## src/rtl/ps2_pkg.sv

```systemverilog
// Shared constants for the PS/2 keystroke transmitter: scan codes, one-hot
// direction values, FSM encodings and the direction-to-scan-code map.
package ps2_pkg;

  localparam logic [7:0] SC_W     = 8'h1D;
  localparam logic [7:0] SC_S     = 8'h1B;
  localparam logic [7:0] SC_A     = 8'h1C;
  localparam logic [7:0] SC_D     = 8'h23;
  localparam logic [7:0] SC_BREAK = 8'hF0;

  localparam logic [3:0] DIR_UP    = 4'b1000;
  localparam logic [3:0] DIR_DOWN  = 4'b0100;
  localparam logic [3:0] DIR_LEFT  = 4'b0010;
  localparam logic [3:0] DIR_RIGHT = 4'b0001;

  localparam int FRAME_BITS = 11;

  typedef enum logic [1:0] {SEQ_IDLE, SEQ_WAIT_BUS, SEQ_SEND} seq_state_t;
  typedef enum logic [1:0] {FR_IDLE, FR_BIT_HI, FR_BIT_LO} frame_state_t;
  typedef enum logic [1:0] {PH_MAKE, PH_BREAK_PFX, PH_BREAK_CODE} seq_phase_t;

  // {valid, code}; valid is 0 for anything that is not a single known direction
  function automatic logic [8:0] f_dir_code(input logic [3:0] dir);
    case (dir)
      DIR_UP:    f_dir_code = {1'b1, SC_W};
      DIR_DOWN:  f_dir_code = {1'b1, SC_S};
      DIR_LEFT:  f_dir_code = {1'b1, SC_A};
      DIR_RIGHT: f_dir_code = {1'b1, SC_D};
      default:   f_dir_code = 9'h000;
    endcase
  endfunction

endpackage

```

## src/rtl/ps2_frame_tx.sv

```systemverilog
// Single-byte PS/2 device-to-host serialiser: start, 8 data bits LSB first,
// odd parity (optionally inverted), stop. Aborts on host inhibit before the stop bit.
module ps2_frame_tx
  import ps2_pkg::*;
#(
  parameter int CLK_DIV = 4000
) (
  input  logic       clk,
  input  logic       rst,
  input  logic       start,
  input  logic [7:0] tx_byte,
  input  logic       par_inv,
  input  logic       bus_clk_sync,
  output logic       ps2_clk_o,
  output logic       ps2_dat_o,
  output logic       done,
  output logic       aborted
);
  localparam int               DIV_W    = $clog2(CLK_DIV + 1);
  localparam logic [DIV_W-1:0] DIV_LAST = DIV_W'(CLK_DIV - 1);
  localparam logic [3:0]       LAST_BIT = 4'(FRAME_BITS - 1);

  frame_state_t          r_state, w_next;
  logic [DIV_W-1:0]      r_div;
  logic [3:0]            r_bit;
  logic [FRAME_BITS-2:0] r_frame;
  logic                  r_dat;
  logic                  w_div_end, w_inhibit;

  assign w_div_end = (r_div == DIV_LAST);
  // Host inhibit only matters before the stop bit; a stop bit always completes.
  assign w_inhibit = !bus_clk_sync && (r_bit != LAST_BIT);

  always_ff @(posedge clk or posedge rst) begin
    if (rst) r_state <= FR_IDLE;
    else     r_state <= w_next;
  end

  always_comb begin
    w_next = r_state;
    case (r_state)
      FR_IDLE:   if (start) w_next = FR_BIT_HI;
      FR_BIT_HI: if (w_div_end) w_next = w_inhibit ? FR_IDLE : FR_BIT_LO;
      FR_BIT_LO: if (w_div_end) w_next = (r_bit == LAST_BIT) ? FR_IDLE : FR_BIT_HI;
      default:   w_next = FR_IDLE;
    endcase
  end

  always_comb begin
    ps2_clk_o = (r_state != FR_BIT_LO);
    ps2_dat_o = r_dat;
    done      = (r_state == FR_BIT_LO) && w_div_end && (r_bit == LAST_BIT);
    aborted   = (r_state == FR_BIT_HI) && w_div_end && w_inhibit;
  end

  // r_frame holds bits 1..10 of the frame; the start bit is driven directly.
  always_ff @(posedge clk or posedge rst) begin
    if (rst) begin
      r_div   <= '0;
      r_bit   <= '0;
      r_frame <= '1;
      r_dat   <= 1'b1;
    end else begin
      if (r_state != w_next)      r_div <= '0;
      else if (r_state != FR_IDLE) r_div <= r_div + 1'b1;
      case (r_state)
        FR_IDLE: if (start) begin
          r_frame <= {1'b1, (~^tx_byte) ^ par_inv, tx_byte};
          r_bit   <= '0;
          r_dat   <= 1'b0;
        end
        FR_BIT_HI: if (w_div_end && w_inhibit) r_dat <= 1'b1;
        FR_BIT_LO: if (w_div_end) begin
          if (r_bit == LAST_BIT) begin
            r_dat <= 1'b1;
          end else begin
            r_dat <= r_frame[r_bit];
            r_bit <= r_bit + 1'b1;
          end
        end
        default: ;
      endcase
    end
  end

endmodule

```

## src/rtl/ps2_dir_keystroke_tx.sv

```systemverilog
// Direction-to-WASD PS/2 keystroke sequencer: make code, hold, F0, code.
// Define PS2_ERR_INJECT_EN to add err_inject (inverts make-frame parity).
module ps2_dir_keystroke_tx
  import ps2_pkg::*;
#(
  parameter int CLK_DIV  = 4000,
  parameter int GAP_CYC  = 8000,
  parameter int HOLD_CYC = 1000000
) (
  input  logic       clk,
  input  logic       rst,
  input  logic [3:0] dir_in,
  input  logic       dir_valid,
  output logic       dir_ready,
  input  logic       ps2_clk_i,
  output logic       ps2_clk_o,
  output logic       ps2_dat_o,
  output logic       busy,
  output logic       dir_err
`ifdef PS2_ERR_INJECT_EN
  ,
  input  logic       err_inject
`endif
);
  localparam int               CNT_MAX = (HOLD_CYC > GAP_CYC) ? HOLD_CYC : GAP_CYC;
  localparam int               CNT_W   = $clog2(CNT_MAX + 1);
  localparam logic [CNT_W-1:0] GAP_T   = CNT_W'(GAP_CYC);
  localparam logic [CNT_W-1:0] HOLD_T  = CNT_W'(HOLD_CYC);

  seq_state_t       r_state, w_next;
  seq_phase_t       r_phase;
  logic [1:0]       r_sync;
  logic [CNT_W-1:0] r_cnt;
  logic [7:0]       r_code;
  logic             r_par_inv, r_hold, r_dir_err;
  logic [8:0]       w_map;
  logic [7:0]       w_tx_byte;
  logic [CNT_W-1:0] w_target;
  logic             w_accept, w_dir_ok, w_inject, w_bus_idle, w_cnt_hit;
  logic             w_start, w_done, w_aborted, w_par_inv;

`ifdef PS2_ERR_INJECT_EN
  assign w_inject = err_inject;
`else
  assign w_inject = 1'b0;
`endif

  // Handshake: a request transfers on any cycle with dir_valid && dir_ready;
  // dir_ready is high only in IDLE, so requests arriving while busy just wait.
  assign w_map      = f_dir_code(dir_in);
  assign w_dir_ok   = w_map[8];
  assign w_accept   = dir_valid && dir_ready;
  assign w_bus_idle = r_sync[1];
  assign w_target   = r_hold ? HOLD_T : GAP_T;
  assign w_cnt_hit  = w_bus_idle && (r_cnt == w_target);
  assign dir_err    = r_dir_err;

  always_ff @(posedge clk or posedge rst) begin
    if (rst) r_state <= SEQ_IDLE;
    else     r_state <= w_next;
  end

  always_comb begin
    w_next = r_state;
    case (r_state)
      SEQ_IDLE:     if (w_accept && w_dir_ok) w_next = SEQ_WAIT_BUS;
      SEQ_WAIT_BUS: if (w_cnt_hit) w_next = SEQ_SEND;
      SEQ_SEND: begin
        if (w_aborted)  w_next = SEQ_WAIT_BUS;
        else if (w_done) w_next = (r_phase == PH_BREAK_CODE) ? SEQ_IDLE : SEQ_WAIT_BUS;
      end
      default: w_next = SEQ_IDLE;
    endcase
  end

  always_comb begin
    dir_ready = (r_state == SEQ_IDLE);
    busy      = (r_state != SEQ_IDLE);
    w_start   = (r_state == SEQ_WAIT_BUS) && w_cnt_hit;
    w_tx_byte = (r_phase == PH_BREAK_PFX) ? SC_BREAK : r_code;
    w_par_inv = r_par_inv && (r_phase == PH_MAKE);
  end

  // r_hold selects the long idle wait only for the first F0 attempt after a make frame.
  always_ff @(posedge clk or posedge rst) begin
    if (rst) begin
      r_sync    <= 2'b11;
      r_cnt     <= '0;
      r_code    <= '0;
      r_phase   <= PH_MAKE;
      r_par_inv <= 1'b0;
      r_hold    <= 1'b0;
      r_dir_err <= 1'b0;
    end else begin
      r_sync    <= {r_sync[0], ps2_clk_i};
      r_dir_err <= w_accept && !w_dir_ok;
      if (r_state != SEQ_WAIT_BUS || !w_bus_idle || w_cnt_hit) r_cnt <= '0;
      else                                                     r_cnt <= r_cnt + 1'b1;
      if (w_accept && w_dir_ok) begin
        r_code    <= w_map[7:0];
        r_phase   <= PH_MAKE;
        r_par_inv <= w_inject;
      end
      if (w_start) r_hold <= 1'b0;
      if (r_state == SEQ_SEND && w_done) begin
        if (r_phase == PH_MAKE) begin
          r_phase <= PH_BREAK_PFX;
          r_hold  <= 1'b1;
        end else if (r_phase == PH_BREAK_PFX) begin
          r_phase <= PH_BREAK_CODE;
        end
      end
    end
  end

  ps2_frame_tx #(.CLK_DIV(CLK_DIV)) u_frame (
    .clk          (clk),
    .rst          (rst),
    .start        (w_start),
    .tx_byte      (w_tx_byte),
    .par_inv      (w_par_inv),
    .bus_clk_sync (w_bus_idle),
    .ps2_clk_o    (ps2_clk_o),
    .ps2_dat_o    (ps2_dat_o),
    .done         (w_done),
    .aborted      (w_aborted)
  );

endmodule

```

## config.mk

```make
export PLATFORM = asap7
export DESIGN_NAME = ps2_dir_keystroke_tx
export DESIGN_NICKNAME = d
export VERILOG_FILES = /design/src/rtl/ps2_pkg.sv /design/src/rtl/ps2_frame_tx.sv /design/src/rtl/ps2_dir_keystroke_tx.sv
export SDC_FILE = /design/constraint.sdc
export NUM_CORES = 1
export LEC_CHECK = 0
export BUFFER_PORTS_ARGS = -buffer_cell BUFx2_ASAP7_75t_R
export CORE_UTILIZATION = 45
export CORNER = TC
export DETAILED_ROUTE_END_ITERATION = 10
export MAX_ROUTING_LAYER = M5
export PLACE_DENSITY_LB_ADDON = 0.05
export SYNTH_ARGS = -nofsm -noshare
export SYNTH_HDL_FRONTEND = slang
export SYNTH_SLANG_ARGS = --single-unit
```

## constraint.sdc

```tcl
# times in ps, capacitances in fF
create_clock -name clk -period 451 [get_ports clk]
set_input_delay 135.3 -clock clk [delete_from_list [all_inputs] [get_ports clk]]
set_output_delay 135.3 -clock clk [all_outputs]
set_load 2 [all_outputs]
```

==> flow_metrics.py, run 1 <==
metrics = {
    "drt": {
        "wl_um": 817,
        "drt_iter0_drc": 68,
        "detail-route-antenna-nets": 0,
        "viasPerCell": 6.43,
        "first_pass_iters": 3,
        "route.detailed.drc": 0,
        "wl_per_cell_um": 1.58,
        "vias": 3320,
    },
    "finish": {
        "final_nets": 442,
        "n_antenna_cell": 0,
        "fillers": 640,
        "drive_gt1_share_pct": 20.1,
        "syn2layout_area_growth_pct": 12.6,
        "finalNonFillerCells": 516,
        "final_cell_area_um2": 57.5,
    },
    "global_routing": {
        "grt_pass1_wl_mm": 1.39,
        "grtUsagem4_pct": 1.47,
        "globalRouteOverflowTotal": 0,
        "grt_usage_pct": 8.47,
        "use_m3_pct": 11.6,
        "grt_max_degree": 61,
        "grt_pass1_vias": 3024,
        "busiest_layer": "M2",
        "globalRoutem2Util_pct": 16.7,
    },
    "synth": {
        "synth_xor_area_share_pct": 4.46,
        "postSynthAreaPerCell_um2": 0.140,
        "synth_comb_area_leader": "simple AND/OR/NAND/NOR gates",
        "syn-cell-area_um2": 51.0,
        "yosys.area_share.simple_pct": 30.0,
        "synth_area_leader_cell": "DFFASRHQNx1",
        "ys_ff_latch": 60,
        "synth-compound-area-share_pct": 15.3,
        "synth-seq-area-share_pct": 44.6,
        "yosys.area_share.adder_pct": 0,
        "synth_area_leaders": "DFFASRHQNx1, NAND2x1, AND3x1",
        "yosysTopAreaCellShare_pct": 44.6,
        "synth_warnings": 1,
        "synthesis.instances": 364,
        "yosysUniqueCellTypes": 33,
    },
    "clock_tree": {
        "hold_buffers": 0,
        "cts_resized": 0,
        "cts_root_buf": "BUFx2",
        "cts.sinks": 60,
        "cts_tree": "built",
        "clk_pin_slew_worst_paths_ps": 30,
        "cts_setup_buffers": 0,
        "clk_latency_ps": 61,
        "cts_made_buffers": 9,
        "cts_max_path_buffers": 2,
        "ctsHtreeMaxLevel": 3,
    },
    "critical_path": {
        "critPathArrivalTime_ps": 247,
        "crit_start": "u_frame.r_state[1]$_DFF_PP0_",
        "cp_slowest_cell": "DFFASRHQNx1",
        "critPathLaunchType": "flop",
        "critPathKind": "reg2out",
        "crit_path_end_kind": "output port",
        "r2r_start": "r_cnt[0]$_DFF_PP0_",
        "path_max_fanout": 7,
        "worstPathRequired_ps": 316,
        "crit_path_cell_trace": "INVx1 > NAND2x1 > BUFx2",
        "max_stage_delay_ps": 86,
    },
    "timing": {
        "clock_skew_ps": 5.14,
        "finalSetupViolations": 0,
        "fin_crit_sh_pct": 84.8,
        "period_needed_ps": 382,
        "relSlewSlack_pct": 56.6,
        "slew_violations": 0,
        "fin_setup_tns_ps": 0,
        "hold_violations": 0,
        "fmax_mhz": 2610,
        "hold_ws_ps": 42.0,
        "worstMarginPinSlew_ps": 139,
        "layout_setup_ws_ps": 68.5,
        "rsz0062_at_grt": "false",
    },
    "hold_path": {
        "hold_class": "reg2reg",
        "min_from": "r_sync[0]$_DFF_PP1_",
    },
    "power_and_ir_drop": {
        "power_density_mw_per_mm2": 5100,
        "vdd_drop_max_v": 0.00192,
        "p_leak_nw": 41.3,
    },
    "die": {
        "die_h_um": 12.7,
        "core_area_um2": 111,
        "die-area_um2": 160,
        "rows": 39,
        "die_w_um": 12.7,
        "start_util_pct": 45.8,
        "pin_count": 13,
    },
    "placement": {
        "dpl-instance-area_um2": 56.0,
        "port_buffers": 12,
        "dp_cells": 501,
        "dp_hpwl_um": 581,
        "gp_congestion": 0.554,
        "place_ws_ps": 74.0,
    },
    "outcome": {
        "outcome": "completed",
    },
    "flow_run": {
        "maxCapViolCount": 0,
    },
}
registers in the layout (all words and copies together), names as in the netlist:
name / flops
r_state: 2
dir_err: 1
u_frame.ps2_dat_o: 1
r_cnt: 20
u_frame.r_div: 12
u_frame.r_state: 2
r_phase: 2
r_sync: 2
u_frame.r_frame: 8
r_hold: 1
r_code: 5
u_frame.r_bit: 4
logic make-up (layout without fill, tap and decap cells):
| logic type | count (synthesis) | after routing |
|---|---|---|
| AO/OA/AOI/OAI | 68 | 68 |
| other | 1 | 60 |
| AND/OR/NAND/NOR | 165 | 165 |
| flip-flops | 60 | 60 |
| buffers and inverters | 56 | 71 |
| XOR/XNOR | 14 | 14 |
through the flow:
stage | total power, mW | utilization (%)
5_1_grt | 0.305 | 51.6
6_report | 0.293 | 51.6
4_1_cts | 0.296 | 51.6
3_5_place_dp | 0.189 | 50.2
3_3_place_gp | 0.189 | 50.2
2_1_floorplan | 0.181 | -
synth_stat cells:
library cell  instances
AOI21x1              11
NAND3x1               2
OR4x1                15
OA222x2               1
OR2x2                11
NOR3x1                2
OR3x1                28
AOI211x1              2
INVx1                43
AO221x1               2
NOR2x1               16
NAND2x1              31
OA21x2               14
DFFASRHQNx1          60
OAI22x1               2
AND3x1               30
OR5x1                 4
XOR2x2                5
TIEHIx1               1
AO21x1               12
AND2x4                1
OA211x2               4
XNOR2x1               2
AOI22x1               1
AND4x1                6
AO22x1                1
OAI21x1              16
XNOR2x2               7
BUFx2                13
AO31x2                1
AO32x1                1
AND5x1                4
AND2x2               15
metal layers:
metal,part of all wire (%),routed length [µm]
M2,46,377
M4,5.1,42
M5,2.1,17
M3,46,379
M6,0,0
M7,0,0
cell type report:
class / instances / area [µm²] / share of cell area [%]
Multi-Input combinational cell: 247 / 25.4 / 44.2
Sequential cell: 60 / 22.7 / 39.6
Tie cell: 60 / 2.62 / 4.57
Tap cell: 78 / 2.27 / 3.96
Inverter: 43 / 1.90 / 3.30
Clock buffer: 15 / 1.49 / 2.59
Timing Repair Buffer: 13 / 1.02 / 1.78
critical path, delay by kind of cell, from the launching register on:
family | cells | cell delay (ps)
AND/OR/NAND/NOR | 1 | 32
flip-flops | 1 | 86
buffers and inverters | 2 | 67
cells in the final DEF (no fill, tap or decap), types with 7 or more instances in the layout:
| cell type | count |
|---|---|
| AND2x2 | 15 |
| TIEHIx1 | 60 |
| BUFx2 | 24 |
| NOR2x1 | 16 |
| NAND2x1 | 31 |
| AO21x1 | 12 |
| DFFASRHQNx1 | 60 |
| AOI21x1 | 11 |
| INVx1 | 42 |
| XNOR2x2 | 7 |
| AND3x1 | 30 |
| OAI21x1 | 16 |
| OR2x2 | 11 |
| OR4x1 | 15 |
| OR3x1 | 28 |
| OA21x2 | 14 |
worst paths after layout:
path	to	cells after the start	slack [ps]
worst max-delay path	ps2_clk_o	3	69
worst min-delay path	r_sync[1]$_DFF_PP1_	1	42
worst max register to register	r_cnt[19]$_DFF_PP0_	6	82
worst min register to register	r_sync[1]$_DFF_PP1_	1	42
max in group asynchronous	u_frame.r_frame[7]$_DFFE_PP1P_	3	277
min in group asynchronous	u_frame.r_div[1]$_DFFE_PP0P_	3	103
report_power, final:
part / internal, mW / switching, mW
clock: 0.0540 / 0.0536
combinational: 0.0299 / 0.0345
sequential: 0.109 / 0.0124
total: 0.193 / 0.100
(Power assumes the default switching activity.)
==> inputs of run 2 (changes only) <==
==> constraint.sdc (replaced) <==
# times in ps, capacitances in fF
create_clock -name clk -period 320 [get_ports clk]
set_input_delay 96 -clock clk [delete_from_list [all_inputs] [get_ports clk]]
set_output_delay 96 -clock clk [all_outputs]
set_load 2 [all_outputs]
==> run 2 against run 1 <==
Flip-flop and latch count did not move. Clock-buffer cell count down 1. First-iteration DRC count decreased by 59%. Clock power increased by 49%. Combinational power grew 66%. Power is 48% higher. Register-to-register slack lost 75 ps. Core utilization up 5.2 points. Final area increased by 10%. Clock skew up 0.90 ps. Worst hold slack worse by 13 ps. Critical path depth up 3. Largest cell class unchanged. Largest power group unchanged.
==> flow_metrics.py, run 2 (synthesis gave the netlist of run 1 again) <==
metrics = {
    "outcome": {
        "outcome": "completed",
    },
    "timing": {
        "rsz0062_at_grt": "true",
        "relSlewSlack_pct": 80.0,
        "fin_crit_sh_pct": 97.7,
        "hold_violations": 0,
        "worstMarginPinSlew_ps": 63.9,
        "period_needed_ps": 313,
        "fmax_mhz": 3200,
        "finalSetupViolations": 0,
        "slew_violations": 0,
        "clock_skew_ps": 6.05,
    },
    "drt": {
        "wl_per_cell_um": 1.52,
        "route.detailed.drc": 0,
        "wl_um": 878,
        "vias": 3554,
        "viasPerCell": 6.16,
        "detail-route-antenna-nets": 0,
        "first_pass_iters": 4,
        "drt_iter0_drc": 28,
    },
    "die": {
        "pin_count": 13,
        "rows": 39,
        "die_w_um": 12.7,
        "die-area_um2": 160,
        "die_h_um": 12.7,
        "core_area_um2": 111,
        "start_util_pct": 45.8,
    },
    "critical_path": {
        "endpoint": "r_cnt[19]$_DFF_PP0_",
        "ff2ff_setup_slack_ps": 7,
        "critPathKind": "reg2reg",
        "crit_path_cell_trace": "OR5x1 > OR4x1 > OR3x1 > OR4x1 > XOR2x2 > AND2x2",
        "max_stage_delay_ps": 69,
        "crit_start": "r_cnt[2]$_DFF_PP0_",
        "r2r_cells": 6,
        "cp_slowest_cell": "DFFASRHQNx1",
        "worstPathRequired_ps": 366,
        "crit_path_end_kind": "flop",
        "path_common_cell": "OR4x1",
        "critPathLaunchType": "flop",
        "critPathArrivalTime_ps": 359,
        "path_max_fanout": 4,
        "regToRegEndpoint": "r_cnt[19]$_DFF_PP0_",
        "r2r_start": "r_cnt[2]$_DFF_PP0_",
    },
    "finish": {
        "final_core_util_pct": 56.8,
        "n_antenna_cell": 0,
        "fillers": 612,
        "biggestRegsByFlops": "r_cnt x20, u_frame.r_div x12, u_frame.r_frame x8",
        "layout_common_cells": "DFFASRHQNx1, TIEHIx1, BUFx3",
        "largest_register_ffs": 20,
        "final_nets": 502,
        "regMostFlops": "r_cnt",
        "syn2layout_area_growth_pct": 24.0,
        "drive_gt1_share_pct": 30.9,
    },
    "power_and_ir_drop": {
        "power_mw": 0.434,
        "vdd_drop_max_v": 0.00258,
        "p_leak_nw": 53.7,
        "power_density_mw_per_mm2": 6850,
    },
    "global_routing": {
        "grt_usage_pct": 9.27,
        "grt_pass1_vias": 3311,
        "grt_pass1_wl_mm": 1.51,
        "globalRouteOverflowTotal": 0,
        "grt_max_degree": 35,
    },
    "clock_tree": {
        "cts_tree": "built",
        "cts_max_path_buffers": 2,
        "cts_root_buf": "BUFx2",
        "cts_made_buffers": 9,
        "ctsHtreeMaxLevel": 3,
        "clk_latency_ps": 63,
        "clk_pin_slew_worst_paths_ps": 31,
        "cts.sinks": 60,
    },
    "placement": {
        "dp_hpwl_um": 667,
        "port_buffers": 12,
        "gp_congestion": 0.580,
    },
    "flow_run": {
        "maxCapViolCount": 0,
    },
    "hold_path": {
        "hold_class": "in2reg",
    },
}
==> run 2: worst min-delay path by stage <==
stage                              from                   to  slack (ps)  cells past startpoint
floorplan           r_sync[0]$_DFF_PP1_  r_sync[1]$_DFF_PP1_          47                      1
global placement    r_sync[0]$_DFF_PP1_  r_sync[1]$_DFF_PP1_          47                      1
detailed placement  r_sync[0]$_DFF_PP1_  r_sync[1]$_DFF_PP1_          49                      1
CTS                           ps2_clk_i  r_sync[0]$_DFF_PP1_          26                      1
global route                  ps2_clk_i  r_sync[0]$_DFF_PP1_          20                      1
finish                        ps2_clk_i  r_sync[0]$_DFF_PP1_          29                      1
==> run 2: repair_timing <==
| item | in CTS | in global routing |
|---|---|---|
| setup buffers | 8 | 5 |
| endpoints found under the hold margin | 0 | 0 |
| gates resized for setup | 0 | 4 |
| pin swaps | 9 | 12 |
| hold buffers | 0 | 0 |
| endpoints found under the setup margin | 6 | 15 |
==> run 2: through the flow <==
stage / std cells / area (µm²) / worst slack, ps / TNS (ps) / hold WS [ps]
after floorplan: 423 / 53.7 / -24.3 / -55.7 / 46.6
after global placement: 548 / 60.2 / -3.88 / -3.88 / 47.2
after detailed placement: 548 / 60.2 / -7.30 / -10.3 / 48.9
after CTS: 572 / 62.6 / -1.25 / -1.25 / 25.6
after global routing: 577 / 63.3 / -3.22 / -6.49 / 19.8
final: 577 / 63.3 / 7.32 / 0 / 28.7
==> run 2: critical path: cells and delay by family (launching register included) <==
kind             cells  cell delay, ps
AND/OR/NAND/NOR      5             195
flip-flops           1              69
XOR/XNOR             1              33
==> run 2: power breakdown <==
group | switching [mW] | total (mW) | internal (mW)
Clock | 0.0801 | 0.161 | 0.0805
Combinational | 0.0555 | 0.107 | 0.0510
Sequential | 0.0131 | 0.166 | 0.153
Total | 0.149 | 0.434 | 0.285
==> run 2: final cells by class <==
cell class | instances | area (µm²) | share of cell area [%]
Tie cell | 60 | 2.62 | 4.15
Multi-Input combinational cell | 247 | 25.7 | 40.6
Sequential cell | 60 | 22.7 | 35.9
Clock buffer | 14 | 1.49 | 2.35
Inverter | 43 | 1.91 | 3.02
Clock inverter | 2 | 0.160 | 0.253
Timing Repair Buffer | 73 | 6.39 | 10.1
Tap cell | 78 | 2.27 | 3.59
==> run 2: per-layer routing <==
metal	wire (µm)	part of all wire (%)	global-route usage, %	vias to the layer above
M7	0	0	-	-
M5	18	2.1	2.53	0
M6	0	0	-	0
M3	418	48	13.3	100
M2	402	46	17.7	1987
M4	39	4.4	1.52	15
M1	-	-	-	1452
==> inputs of run 3 (changes only) <==
--- a/config.mk
+++ b/config.mk
@@ -5,6 +5,7 @@
 export SDC_FILE = /design/constraint.sdc
 export NUM_CORES = 1
 export LEC_CHECK = 0
+export ABC_AREA = 1
 export BUFFER_PORTS_ARGS = -buffer_cell BUFx2_ASAP7_75t_R
 export CORE_UTILIZATION = 45
 export CORNER = TC
==> run 3 against run 2 <==
Sequential share of layout area shrank 3.3 points. Area after synthesis grew 13%. Non-clock buffer count shrank 12. Synthesized cell count grew 20%. Critical endpoint is now r_cnt[12]$_DFF_PP0_.
==> flow_metrics.py, run 3 <==
metrics = {
    "outcome": {
        "outcome": "completed",
    },
    "global_routing": {
        "grt_max_degree": 32,
        "grt_pass1_wl_mm": 1.69,
        "grt_usage_pct": 9.73,
        "globalRouteOverflowTotal": 0,
        "grt_pass1_vias": 3642,
    },
    "critical_path": {
        "crit_path_cell_trace": "BUFx6f > BUFx6f > XOR2x2 > NOR2x1 > NAND2x1 > NOR2x1 > NOR2x1 > NAND2x1 > BUFx6f > AO21x1 > NOR2x1",
        "crit_buf_inv": 3,
        "path_common_cell": "NOR2x1",
        "path_max_fanout": 12,
        "max_stage_delay_ps": 62,
        "ff2ff_setup_slack_ps": 9,
        "crit_start": "r_hold$_DFF_PP0_",
        "crit_path_end_kind": "flop",
        "r2r_start": "r_hold$_DFF_PP0_",
        "worstPathRequired_ps": 364,
        "critPathTopFamily": "simple AND/OR/NAND/NOR gates",
        "cp_slowest_cell": "DFFASRHQNx1",
        "critPathKind": "reg2reg",
        "critPathLaunchType": "flop",
        "critPathArrivalTime_ps": 355,
    },
    "power_and_ir_drop": {
        "power_frac_clock_pct": 54.1,
        "p_sw_share_pct": 28.4,
        "switchingPower_mw": 0.0951,
        "combPwrFrac_pct": 6.8,
        "power_density_mw_per_mm2": 4820,
        "p_int_mw": 0.240,
        "p_leak_nw": 58.4,
        "p_seq_share_pct": 39.1,
        "vdd_drop_max_v": 0.00230,
    },
    "drt": {
        "vias": 3787,
        "detail-route-antenna-nets": 0,
        "wl_per_cell_um": 1.54,
        "route.detailed.drc": 0,
        "viasPerCell": 5.83,
        "first_pass_iters": 3,
        "wl_mm": 1.00,
        "drt_iter0_drc": 49,
    },
    "hold_path": {
        "min_from": "ps2_clk_i",
        "hold_class": "in2reg",
    },
    "finish": {
        "n_antenna_cell": 0,
        "drive_gt1_share_pct": 24.8,
        "regMostFlops": "r_cnt",
        "syn2layout_area_growth_pct": 20.9,
        "final_nets": 571,
        "fillers": 716,
        "largest_register_ffs": 20,
        "biggestRegsByFlops": "r_cnt x20, u_frame.r_div x12, u_frame.r_frame x8",
        "layout_common_cells": "INVx1, NAND2x1, NOR2x1",
        "final_common_cell": "INVx1",
    },
    "synth": {
        "yosysTopAreaCellShare_pct": 39.5,
        "synthesis.instances": 438,
        "async_flop_share_pct": 100,
        "postSynthAreaPerCell_um2": 0.132,
        "synth_commonest_cells": "INVx1, NAND2x1, NOR2x1, DFFASRHQNx1, AO21x1",
        "yosysUniqueCellTypes": 36,
        "synth_area_leaders": "DFFASRHQNx1, NAND2x1, NOR2x1",
        "synth_warnings": 1,
        "syn-cell-area_um2": 57.6,
        "synth-seq-area-share_pct": 39.5,
        "synth_area_leader_cell": "DFFASRHQNx1",
        "synth_flop_cell": "DFFASRHQNx1",
        "ys_ff_latch": 60,
        "synth_most_common_cell": "INVx1",
    },
    "die": {
        "core_area_um2": 125,
        "start_util_pct": 46.1,
        "die_w_um": 13.3,
        "pin_count": 13,
        "rows": 41,
        "die_h_um": 13.3,
        "die-area_um2": 177,
    },
    "clock_tree": {
        "cts.sinks": 60,
        "cts_tree": "built",
        "cts_made_buffers": 9,
        "hold_buffers": 0,
        "clk_latency_ps": 62,
        "cts_root_buf": "BUFx4",
        "cts_max_path_buffers": 2,
        "clk_pin_slew_worst_paths_ps": 20,
        "ctsHtreeMaxLevel": 3,
    },
    "timing": {
        "hold_ws_ps": 34.3,
        "rsz0062_at_grt": "true",
        "hold_violations": 0,
        "period_needed_ps": 311,
        "layout_setup_ws_ps": 9.07,
        "slew_violations": 0,
        "finalSetupViolations": 0,
        "fin_crit_sh_pct": 97.2,
        "relSlewSlack_pct": 68.4,
        "clock_skew_ps": 3.24,
        "fmax_mhz": 3220,
        "worstMarginPinSlew_ps": 101,
    },
    "placement": {
        "dp_hpwl_um": 791,
        "port_buffers": 12,
        "place_ws_ps": -2.06,
        "gp_congestion": 0.562,
    },
    "flow_run": {
        "maxCapViolCount": 0,
    },
}
run 3: changes by cell type after synthesis, moves of 10 or more:
cell / change
NOR2x1: +47
NAND2x1: +34
INVx1: +31
OR3x1: -23
OR4x1: -14
AO21x1: +12
BUFx2: -12
AND3x1: -10
OR2x2: -10
run 3: stage by stage:
| step | utilization [%] | instance area (µm²) | setup TNS, ps | std cells | power, mW |
|---|---|---|---|---|---|
| global route | 55.7 | 69.6 | -9.04 | 650 | 0.349 |
| finish | 55.7 | 69.6 | 0 | 650 | 0.335 |
| detailed placement | 52.9 | 66.1 | -2.06 | 621 | 0.157 |
| global placement | 52.9 | 66.1 | 0 | 621 | 0.156 |
| CTS | 54.7 | 68.3 | 0 | 640 | 0.338 |
| floorplan | - | 60.2 | 0 | 497 | 0.151 |
run 3: power groups by stage:
stage	clock network (mW)	registers [mW]	logic [mW]
floorplan	0	0.135	0.0154
global placement	0	0.135	0.0214
detailed placement	0	0.135	0.0217
CTS	0.185	0.131	0.0217
global route	0.194	0.131	0.0246
finish	0.181	0.131	0.0228
run 3: cell type report:
cell class	count	area, µm²	area share (%)
clock buffer	16	1.87	2.68
inverter	78	3.57	5.13
sequential	60	22.7	32.7
tie	60	2.62	3.77
multi-input combinational	293	31.0	44.5
tap	82	2.39	3.43
timing repair buffer	61	5.48	7.87
run 3: per-layer routing:
metal	routed length [µm]	global-route usage (%)	vias up
M7	0	-	-
M6	0	-	0
M5	27	2.83	0
M4	39	1.50	24
M3	507	15.3	87
M2	427	16.9	2110
M1	-	-	1566
run 3: what timing repair did:
| item | CTS | global route |
|---|---|---|
| setup buffers | 3 | 10 |
| setup endpoints to repair | 2 | 30 |
| pin swaps | 1 | 4 |
| gates resized for setup | 2 | 11 |
run 3: kinds of logic after synthesis:
group,Yosys count,share of synthesized area [%]
buf+inv,84,7.19
flops,60,39.5
other cells,1,0.0759
compound gates,77,14.6
xor+xnor,16,4.48
simple gates,200,34.1
run 3: final timing paths:
kind | cells after the start | end
worst max-delay path | 11 | r_cnt[12]$_DFF_PP0_
worst min-delay path | 1 | r_sync[0]$_DFF_PP1_
worst min register to register | 1 | r_sync[1]$_DFF_PP1_
worst max register to register | 11 | r_cnt[12]$_DFF_PP0_
min in group asynchronous | 2 | u_frame.r_div[3]$_DFFE_PP0P_
max in group asynchronous | 3 | dir_err$_DFF_PP0_
